--- config.mk ---
export PLATFORM = ihp-sg13g2
export DESIGN_NAME = mult_div_unit_flat
export DESIGN_NICKNAME = d
export VERILOG_FILES = /design/src/rtl/mult_div_unit_if.sv /design/src/rtl/mult_div_unit.sv /design/src/flat_wrapper.sv
export SDC_FILE = /design/constraint.sdc
export NUM_CORES = 1
export LEC_CHECK = 0
export ABC_CLOCK_PERIOD_IN_PS = 7200
export BUFFER_PORTS_ARGS = -buffer_cell sg13g2_buf_2
export CAP_MARGIN = 20
export CORE_ASPECT_RATIO = 0.9
export CORE_UTILIZATION = 45
export DETAILED_ROUTE_END_ITERATION = 6
export MAX_ROUTING_LAYER = Metal4
export RECOVER_POWER = 50
export SYNTH_ARGS = -nofsm -noshare
export SYNTH_HDL_FRONTEND = slang
export SYNTH_SLANG_ARGS = --single-unit
export TNS_END_PERCENT = 10
--- constraint.sdc ---
create_clock -name clk -period 7.2 [get_ports clk]
set_input_delay 1.08 -clock clk [delete_from_list [all_inputs] [get_ports clk]]
set_output_delay 1.08 -clock clk [all_outputs]
set_load 0.02 [all_outputs]
--- src/rtl/mult_div_unit_if.sv ---
// mult_div_unit_if: issue/result bundle between the pipeline controller and the multiply/divide unit
interface mult_div_unit_if #(parameter int WIDTH = 32);
  logic             start;
  logic [1:0]       op;
  logic [WIDTH-1:0] a;
  logic [WIDTH-1:0] b;
  logic             busy;
  logic             done;
  logic             div_by_zero;
  logic [WIDTH-1:0] hi;
  logic [WIDTH-1:0] lo;
  modport master (output start, op, a, b, input busy, done, div_by_zero, hi, lo);
  modport slave  (input start, op, a, b, output busy, done, div_by_zero, hi, lo);
endinterface

--- src/rtl/mult_div_unit.sv ---
// mult_div_unit: bit-serial MULT/MULTU/DIV/DIVU on magnitudes with a shared ripple add/subtract stage
module mult_div_unit #(parameter int WIDTH = 32) (
  input logic            clk,
  input logic            rst_n,
  mult_div_unit_if.slave bus
);
  typedef enum logic [1:0] {IDLE, RUN, FIX} state_t;
  localparam logic [5:0] LAST = 6'(WIDTH - 1);
  state_t               state, state_nx;
  logic                 is_div, neg_q, neg_r, dz;
  logic [5:0]           cnt;
  logic [2*WIDTH-1:0]   acc, prod;
  logic [WIDTH-1:0]     m, mag_a, mag_b, quo, rem, fix_hi, fix_lo, hi_q, lo_q;
  logic                 sa, sb, zero_div, done_q, dbz_q;
  logic [WIDTH:0]       add_x, add_y, add_s;
  logic [WIDTH+1:0]     c;
  assign sa       = ~bus.op[0] & bus.a[WIDTH-1];
  assign sb       = ~bus.op[0] & bus.b[WIDTH-1];
  assign mag_a    = sa ? -bus.a : bus.a;
  assign mag_b    = sb ? -bus.b : bus.b;
  assign zero_div = bus.op[1] && bus.b == '0;
  assign bus.busy        = state != IDLE;
  assign bus.done        = done_q;
  assign bus.div_by_zero = dbz_q;
  assign bus.hi          = hi_q;
  assign bus.lo          = lo_q;
  // Multiply adds the multiplicand when the low multiplier bit is set; divide subtracts the divisor from the shifted remainder
  always_comb begin
    add_x = is_div ? acc[2*WIDTH-1:WIDTH-1] : {1'b0, acc[2*WIDTH-1:WIDTH]};
    add_y = is_div ? ~{1'b0, m} : (acc[0] ? {1'b0, m} : '0);
  end
  assign c[0] = is_div;
  for (genvar i = 0; i <= WIDTH; i++) begin : g_fa
    assign add_s[i]  = add_x[i] ^ add_y[i] ^ c[i];
    assign c[i+1]    = (add_x[i] & add_y[i]) | (c[i] & (add_x[i] ^ add_y[i]));
  end
  // Sign correction applied on the way into HI/LO
  always_comb begin
    prod   = neg_q ? -acc : acc;
    quo    = neg_q ? -acc[WIDTH-1:0] : acc[WIDTH-1:0];
    rem    = neg_r ? -acc[2*WIDTH-1:WIDTH] : acc[2*WIDTH-1:WIDTH];
    fix_hi = dz ? m : is_div ? rem : prod[2*WIDTH-1:WIDTH];
    fix_lo = dz ? '1 : is_div ? quo : prod[WIDTH-1:0];
  end
  // State register
  always_ff @(posedge clk or negedge rst_n)
    if (!rst_n) state <= IDLE;
    else state <= state_nx;
  // Next state: a zero divisor goes straight to FIX so HI/LO land one edge after acceptance
  always_comb begin
    state_nx = state;
    state_nx = state == IDLE ? (bus.start ? (zero_div ? FIX : RUN) : IDLE)
             : state == RUN  ? (cnt == LAST ? FIX : RUN)
             : IDLE;
  end
  // Operand latch, per-cycle iteration, and result write-back
  always_ff @(posedge clk or negedge rst_n) begin
    if (!rst_n) begin
      is_div <= 1'b0;
      neg_q  <= 1'b0;
      neg_r  <= 1'b0;
      dz     <= 1'b0;
      cnt    <= '0;
      acc    <= '0;
      m      <= '0;
      done_q <= 1'b0;
      dbz_q  <= 1'b0;
      hi_q   <= '0;
      lo_q   <= '0;
    end else begin
      done_q <= 1'b0;
      dbz_q  <= 1'b0;
      if (state == IDLE && bus.start) begin
        is_div <= bus.op[1];
        neg_q  <= sa ^ sb;
        neg_r  <= sa;
        dz     <= zero_div;
        cnt    <= '0;
        m      <= zero_div ? bus.a : bus.op[1] ? mag_b : mag_a;
        acc    <= zero_div ? '0 : {{WIDTH{1'b0}}, bus.op[1] ? mag_a : mag_b};
      end else if (state == RUN) begin
        cnt <= cnt + 6'd1;
        acc <= !is_div ? {add_s, acc[WIDTH-1:1]}
             : c[WIDTH+1] ? {add_s[WIDTH-1:0], acc[WIDTH-2:0], 1'b1}
             : {acc[2*WIDTH-2:0], 1'b0};
      end else if (state == FIX) begin
        done_q <= 1'b1;
        dbz_q  <= dz;
        hi_q   <= fix_hi;
        lo_q   <= fix_lo;
      end
    end
  end
endmodule

--- src/flat_wrapper.sv ---
// flat-port wrapper written by rule: the top's interface ports become plain ports
module mult_div_unit_flat 
#(parameter int WIDTH = 32)
  (clk, rst_n, bus_start, bus_op, bus_a, bus_b, bus_busy, bus_done, bus_div_by_zero, bus_hi, bus_lo);
  mult_div_unit_if #(.WIDTH(WIDTH)) bus_i ();
  input logic clk;
  input logic rst_n;
  input wire logic [$bits(bus_i.start)-1:0] bus_start;
  input wire logic [$bits(bus_i.op)-1:0] bus_op;
  input wire logic [$bits(bus_i.a)-1:0] bus_a;
  input wire logic [$bits(bus_i.b)-1:0] bus_b;
  output wire logic [$bits(bus_i.busy)-1:0] bus_busy;
  output wire logic [$bits(bus_i.done)-1:0] bus_done;
  output wire logic [$bits(bus_i.div_by_zero)-1:0] bus_div_by_zero;
  output wire logic [$bits(bus_i.hi)-1:0] bus_hi;
  output wire logic [$bits(bus_i.lo)-1:0] bus_lo;
  assign bus_i.start = bus_start;
  assign bus_i.op = bus_op;
  assign bus_i.a = bus_a;
  assign bus_i.b = bus_b;
  assign bus_busy = bus_i.busy;
  assign bus_done = bus_i.done;
  assign bus_div_by_zero = bus_i.div_by_zero;
  assign bus_hi = bus_i.hi;
  assign bus_lo = bus_i.lo;
  mult_div_unit #(.WIDTH(WIDTH)) u_core (.clk(clk), .rst_n(rst_n), .bus(bus_i));
endmodule
==> flow_metrics.env, run 1 <==
export IMPL_peakVddDrop_mv=4.83
export IMPL_cts_root_buf="buf_8"
export IMPL_core_area_sq_um=60000
export IMPL_taps=0
export IMPL_ctsHoldBuffers=0
export IMPL_min_from="u_core.bus.hi[17]"
export IMPL_ant_nets=0
export IMPL_clock_skew_ns=0.0167
export IMPL_antenna_found_initial=0
export IMPL_drv_fanout=1
export IMPL_grt_pass1_wl_um=106000
export IMPL_clk_latency_ns=0.39
export IMPL_dpl_hpwl_um=55200
export IMPL_grt_pass1_vias=15394
export IMPL_wire_per_inst_um=29.8
export IMPL_avgSynthCellArea_sq_um=12.6
export IMPL_cts_sinks=174
export IMPL_placedCellCount=2240
export IMPL_crit_chain="buf_1 -> buf_1 -> buf_1 -> buf_1 -> buf_1 -> a21o_1 -> nand3_1 -> a221oi_1 -> and4_1 -> o21ai_1 -> a221oi_1 -> or2_1 -> a221oi_1 -> buf_1 -> buf_1 -> buf_1 -> nor2_1 -> a21oi_1 -> o21ai_1"
export IMPL_port_buffers=135
export IMPL_final_cells=2303
export IMPL_num_antenna_cells=0
export IMPL_synth_top_area_frac=0.309
export IMPL_area_delta_synth_final_pct=6.54
export IMPL_dieArea_sq_um=79800
export IMPL_die_x_um=296
export IMPL_power_leakage_nw=2030
export IMPL_power_density_nw_per_um2=213
export IMPL_start_util=0.459
export IMPL_yosysWarnings=1
export IMPL_startpoint_type="flop"
export IMPL_drive_above_1_share=0.0534
export IMPL_fin_crit_sh=0.501
export IMPL_rows=61
export IMPL_cp_startpoint="u_core.acc[0]"
export IMPL_syn_area_sq_um=27600
export IMPL_gr_total_overflow=0
export IMPL_vias=15707
export IMPL_clk_pin_slew_ns=0.03
export IMPL_hold_worst_slack_ns=0.281
export IMPL_crit_slowest_cell="a221oi_1"
export IMPL_routabilityCongestion=0.632
export IMPL_cp_arrival_ns=3.87
export IMPL_violations="max-fanout violations"
export IMPL_rsz0062_at_grt="no"
export IMPL_required_ns=7.46
export IMPL_fmax_ghz=0.277
export IMPL_drt_wl_total_um=68700
export IMPL_h_tree_depth=5
export IMPL_setup_worst_path_end_class="flop"
export IMPL_syn_nets=2254
export IMPL_yosysMostFrequentCell="o21ai_1"
export IMPL_maxCapViolCount=0
export IMPL_ys_ff_latch=174
export IMPL_initialDrtViolationCount=1207
export IMPL_synth_cells=2185
export IMPL_routed_wl_metal3_um=30600
export IMPL_via_per_inst=6.82
export IMPL_yosysUniqueCellTypes=32
export IMPL_synth_common_cells="o21ai_1 (278), nand2_1 (241), buf_1 (223), a21oi_1 (186), dfrbpq_1 (174)"
export IMPL_path_delay_family="buffers and inverters"
export IMPL_metal2Wirelength_um=34400
export IMPL_status="complete, but fails checks"
export IMPL_dr_pass1_iters=5
export IMPL_cts_tree="done"
export IMPL_cts_resized=0
export IMPL_r2r_start="u_core.acc[0]"
export IMPL_holdCritPathClass="flop to flop"
export IMPL_ys_flop_type="dfrbpq_1"
export IMPL_final_nets=2360
export IMPL_numCtsBuffers=49
export IMPL_fin_crit_ns=3.61
export IMPL_grt_max_degree=17
export IMPL_worstPathMaxFanout=8
export IMPL_slew_viol_final=0
export IMPL_dieHeight_um=270
export IMPL_setup_viol=0
export IMPL_synth_area_leaders="dfrbpq_1 (31%), o21ai_1 (9.2%), nand2_1 (6.3%), a21oi_1 (6.1%), buf_1 (5.9%)"
export IMPL_tns_ns=0
export IMPL_dr_wl_metal4_um=3700
export IMPL_remaining_drc_errors=0
export IMPL_cp_num_buf_inv=8
export IMPL_synth_seq_area_share=0.309
export IMPL_worstSetupPathType="flop to flop"
export IMPL_clock_path_buffers=3
export IMPL_grt_usage=0.154
export IMPL_tightest_slew_ns=0.563
export IMPL_max_stage_delay_ns=0.38
export IMPL_slew_headroom=0.776
export IMPL_final_hold_violation_count=0
export IMPL_synth_largest_area_cell="dfrbpq_1"
export IMPL_post_cts_setup_buffers=0
export IMPL_worst_path_most_repeated_cell="buf_1"
export IMPL_ioPinCount=136
-- cells in the final DEF, fill, tap and decap left out, drive strengths merged, types with 26 or more instances in the layout --
cell,instances
inv,122
dfrbpq,174
xor2,87
a22oi,92
a221oi,27
nand3,108
o21ai,278
a21o,26
a21oi,186
nand2b,55
mux2,26
xnor2,107
nor2,122
nor2b,46
nand2,241
nor3,62
buf,405
-- power by group --
part           internal, W  switching (W)  total (W)
clock             0.000667       0.000350    0.00102
sequential         0.00184       0.000333    0.00217
combinational      0.00122        0.00185    0.00308
-- through the flow --
stage	setup slack, ns	power, W	util	instance area (sq um)
floorplan	4.07	0.00450	-	27600
global placement	3.55	0.00514	0.465	27900
detailed placement	3.37	0.00520	0.465	27900
CTS	3.65	0.00624	0.492	29500
global route	3.35	0.00668	0.489	29400
finish	3.59	0.00627	0.489	29400
-- layout make-up --
type | count | area (sq um)
Fill cell | 3699 | 30600
Multi-Input combinational cell | 1602 | 16000
Sequential cell | 174 | 8520
Timing Repair Buffer | 356 | 2700
Clock buffer | 49 | 1500
Inverter | 108 | 591
Clock inverter | 14 | 76.2
-- routing by layer --
metal / global-route usage / up-vias / part of all wire
Metal1: - / 7716 / -
Metal4: 0.00393 / 0 / 0.054
Metal3: 0.177 / 616 / 0.44
Metal2: 0.274 / 7375 / 0.50
Metal5: - / - / 0
-- worst reg2reg max path, delay by kind of cell, from the launching register on --
| family | cells | stage delay [ns] |
|---|---|---|
| buffers and inverters | 8 | 1.51 |
| AOI/OAI and AO/OA | 7 | 1.15 |
| and+or+nand+nor | 4 | 0.61 |
| DFF | 1 | 0.21 |
-- final timing paths --
kind                                      to  slack, ns  cells after the start
min                        u_core.bus.hi[17]       0.28                      2
max in group asynchronous      u_core.acc[7]       4.75                      6
max                           u_core.acc[38]       3.59                     19
min in group asynchronous  u_core.bus.hi[31]       1.02                      1
max reg2reg                   u_core.acc[38]       3.59                     19
min reg2reg                u_core.bus.hi[17]       0.28                      2
-- state kept, by name (all words and copies together), names as in the netlist --
signal / flops
u_core.acc: 64
u_core.neg_r: 1
u_core.is_div: 1
u_core.bus.lo: 32
u_core.bus.div_by_zero: 1
u_core.bus.done: 1
u_core.cnt: 6
u_core.m: 32
u_core.state: 2
u_core.neg_q: 1
u_core.dz: 1
u_core.bus.hi: 32
-- kinds of logic (layout without fill, tap and decap cells) --
kind of cell    count (synthesis)  in the layout  share of synthesized area
compound gates                609            609                      0.215
flops                         174            174                      0.309
buf+inv                       409            527                      0.111
mux                            26             26                     0.0171
xor+xnor                      194            194                      0.102
simple gates                  773            773                      0.245
(Power assumes the default switching activity.)
==> run 2: changes to the inputs <==
- ABC_CLOCK_PERIOD_IN_PS: 7200 -> 3750
- clock period: 7.2 -> 3.75 ns (I/O delays scaled with it)
==> flow_metrics.env, run 2 (synthesis results as in run 1) <==
export IMPL_startpoint_type="flop"
export IMPL_power_leakage_nw=2040
export IMPL_start_util=0.459
export IMPL_tns_ns=0
export IMPL_clk_pin_slew_ns=0.03
export IMPL_drive_above_1_share=0.0558
export IMPL_seqPwrFrac=0.348
export IMPL_ioPinCount=136
export IMPL_r2r_end="u_core.bus.hi[25]"
export IMPL_fmax_ghz=0.312
export IMPL_wire_per_inst_um=29.9
export IMPL_r2r_cells=13
export IMPL_post_cts_setup_buffers=0
export IMPL_layout_cells_most_common="buf_1"
export IMPL_status="complete, but fails checks"
export IMPL_final_util=0.491
export IMPL_via_per_inst=6.77
export IMPL_pwr_share_comb=0.491
export IMPL_core_area_sq_um=60000
export IMPL_setup_viol=0
export IMPL_cts_sinks=174
export IMPL_violations="max-fanout violations"
export IMPL_ctsHoldBuffers=0
export IMPL_grt_max_degree=17
export IMPL_clock_path_buffers=3
export IMPL_final_hold_violation_count=0
export IMPL_num_antenna_cells=0
export IMPL_p_switching_w=0.00490
export IMPL_vias=15639
export IMPL_grt_pass1_wl_um=106000
export IMPL_final_nets=2368
export IMPL_crit_slowest_cell="nand3_1"
export IMPL_max_stage_delay_ns=0.49
export IMPL_area_delta_synth_final_pct=6.79
export IMPL_tightest_slew_ns=0.449
export IMPL_grt_usage=0.155
export IMPL_rrSetupSlack_ns=0.54
export IMPL_slew_headroom=0.821
export IMPL_required_ns=4.00
export IMPL_ant_nets=0
export IMPL_crit_chain="buf_1 -> or4_1 -> nor4_2 -> nand4_1 -> nor4_2 -> nand2_1 -> o21ai_1 -> nand3_1 -> nor2_1 -> xor2_1 -> nor2_1 -> a21oi_1 -> o21ai_1"
export IMPL_rows=61
export IMPL_cts_root_buf="buf_8"
export IMPL_cts_resized=0
export IMPL_holdCritPathClass="flop to flop"
export IMPL_cp_arrival_ns=3.46
export IMPL_dpl_hpwl_um=56000
export IMPL_clk_latency_ns=0.38
export IMPL_numCtsBuffers=49
export IMPL_dr_pass1_iters=5
export IMPL_antenna_found_initial=0
export IMPL_internal_power_w=0.00718
export IMPL_clock_skew_ns=0.0146
export IMPL_setup_worst_path_end_class="flop"
export IMPL_r2r_start="u_core.acc[0]"
export IMPL_drt_wl_total_um=69200
export IMPL_min_from="u_core.bus.hi[20]"
export IMPL_routabilityCongestion=0.611
export IMPL_slew_viol_final=0
export IMPL_power_density_nw_per_um2=410
export IMPL_path_delay_family="simple AND/OR/NAND/NOR gates"
export IMPL_fin_crit_sh=0.856
export IMPL_maxCapViolCount=0
export IMPL_grt_pass1_vias=15314
export IMPL_largest_reg_flops=64
export IMPL_taps=0
export IMPL_worstPathMaxFanout=8
export IMPL_fin_crit_ns=3.21
export IMPL_rsz0062_at_grt="no"
export IMPL_worstSetupPathType="flop to flop"
export IMPL_mostFrequentLayoutCells="buf_1 (292), o21ai_1 (278), nand2_1 (241)"
export IMPL_remaining_drc_errors=0
export IMPL_die_x_um=296
export IMPL_top_register="u_core.acc"
export IMPL_cts_tree="done"
export IMPL_drv_fanout=1
export IMPL_fillerInstances=3666
export IMPL_port_buffers=135
export IMPL_holdPathEnd="u_core.bus.hi[20]"
export IMPL_p_sw_frac=0.406
export IMPL_h_tree_depth=5
export IMPL_total_power_w=0.0121
export IMPL_dieArea_sq_um=79800
export IMPL_holdPathStages=2
export IMPL_cp_num_buf_inv=1
export IMPL_clockPowerShare=0.161
export IMPL_initialDrtViolationCount=1351
export IMPL_dieHeight_um=270
export IMPL_peakVddDrop_mv=9.54
export IMPL_gr_total_overflow=0
[run 2: cell type report]
cell class	count	area, sq um	share of cell area
multi-input combinational	1602	16000	0.542
sequential	174	8520	0.290
timing repair buffer	364	2770	0.0942
clock buffer	49	1500	0.0511
inverter	108	591	0.0201
clock inverter	14	76.2	0.00259
[run 2: through the flow]
step / setup slack, ns / hold slack (ns) / instance area, sq um / cells
after global routing: 0.272 / 0.305 / 29400 / 2311
after CTS: 0.579 / 0.286 / 29600 / 2311
after global placement: 0.546 / 0.277 / 28000 / 2248
after floorplan: 1.13 / 0.268 / 27600 / 2185
final: 0.541 / 0.280 / 29400 / 2311
after detailed placement: 0.405 / 0.277 / 28000 / 2248
[run 2: power by group through the flow]
stage	Combinational [W]	Clock [W]	Sequential, W
3_3_place_gp	0.00574	0	0.00421
3_5_place_dp	0.00582	0	0.00422
5_1_grt	0.00653	0.00205	0.00428
2_1_floorplan	0.00495	0	0.00369
4_1_cts	0.00586	0.00195	0.00420
6_report	0.00593	0.00195	0.00420
[run 2: worst min-delay path: cells and delay by family (launching register included)]
family | cells | cell delay, ns
compound gates | 1 | 0.04
simple gates | 1 | 0.03
flops | 1 | 0.17
[run 2: how the worst max path moves through the flow]
| stage | from | to | slack [ns] | cells after the start |
|---|---|---|---|---|
| after floorplan | bus_a[1] | u_core.acc[31] | 1.13 | 17 |
| after global placement | bus_b[0] | u_core.m[25] | 0.55 | 14 |
| after detailed placement | bus_b[0] | u_core.m[28] | 0.40 | 14 |
| after CTS | u_core.acc[0] | u_core.bus.hi[25] | 0.58 | 13 |
| after global routing | u_core.acc[0] | u_core.bus.hi[25] | 0.27 | 13 |
| final | u_core.acc[0] | u_core.bus.hi[25] | 0.54 | 13 |
[run 2: per-layer routing]
layer   vias to the layer above  wire length (um)  part of all wire  global-route usage
Metal1                     7724                 -                 -                   -
Metal2                     7347             34200              0.49               0.278
Metal3                      568             30800              0.44               0.177
Metal4                        0              4210             0.061             0.00361
Metal5                        -                 0                 0                   -
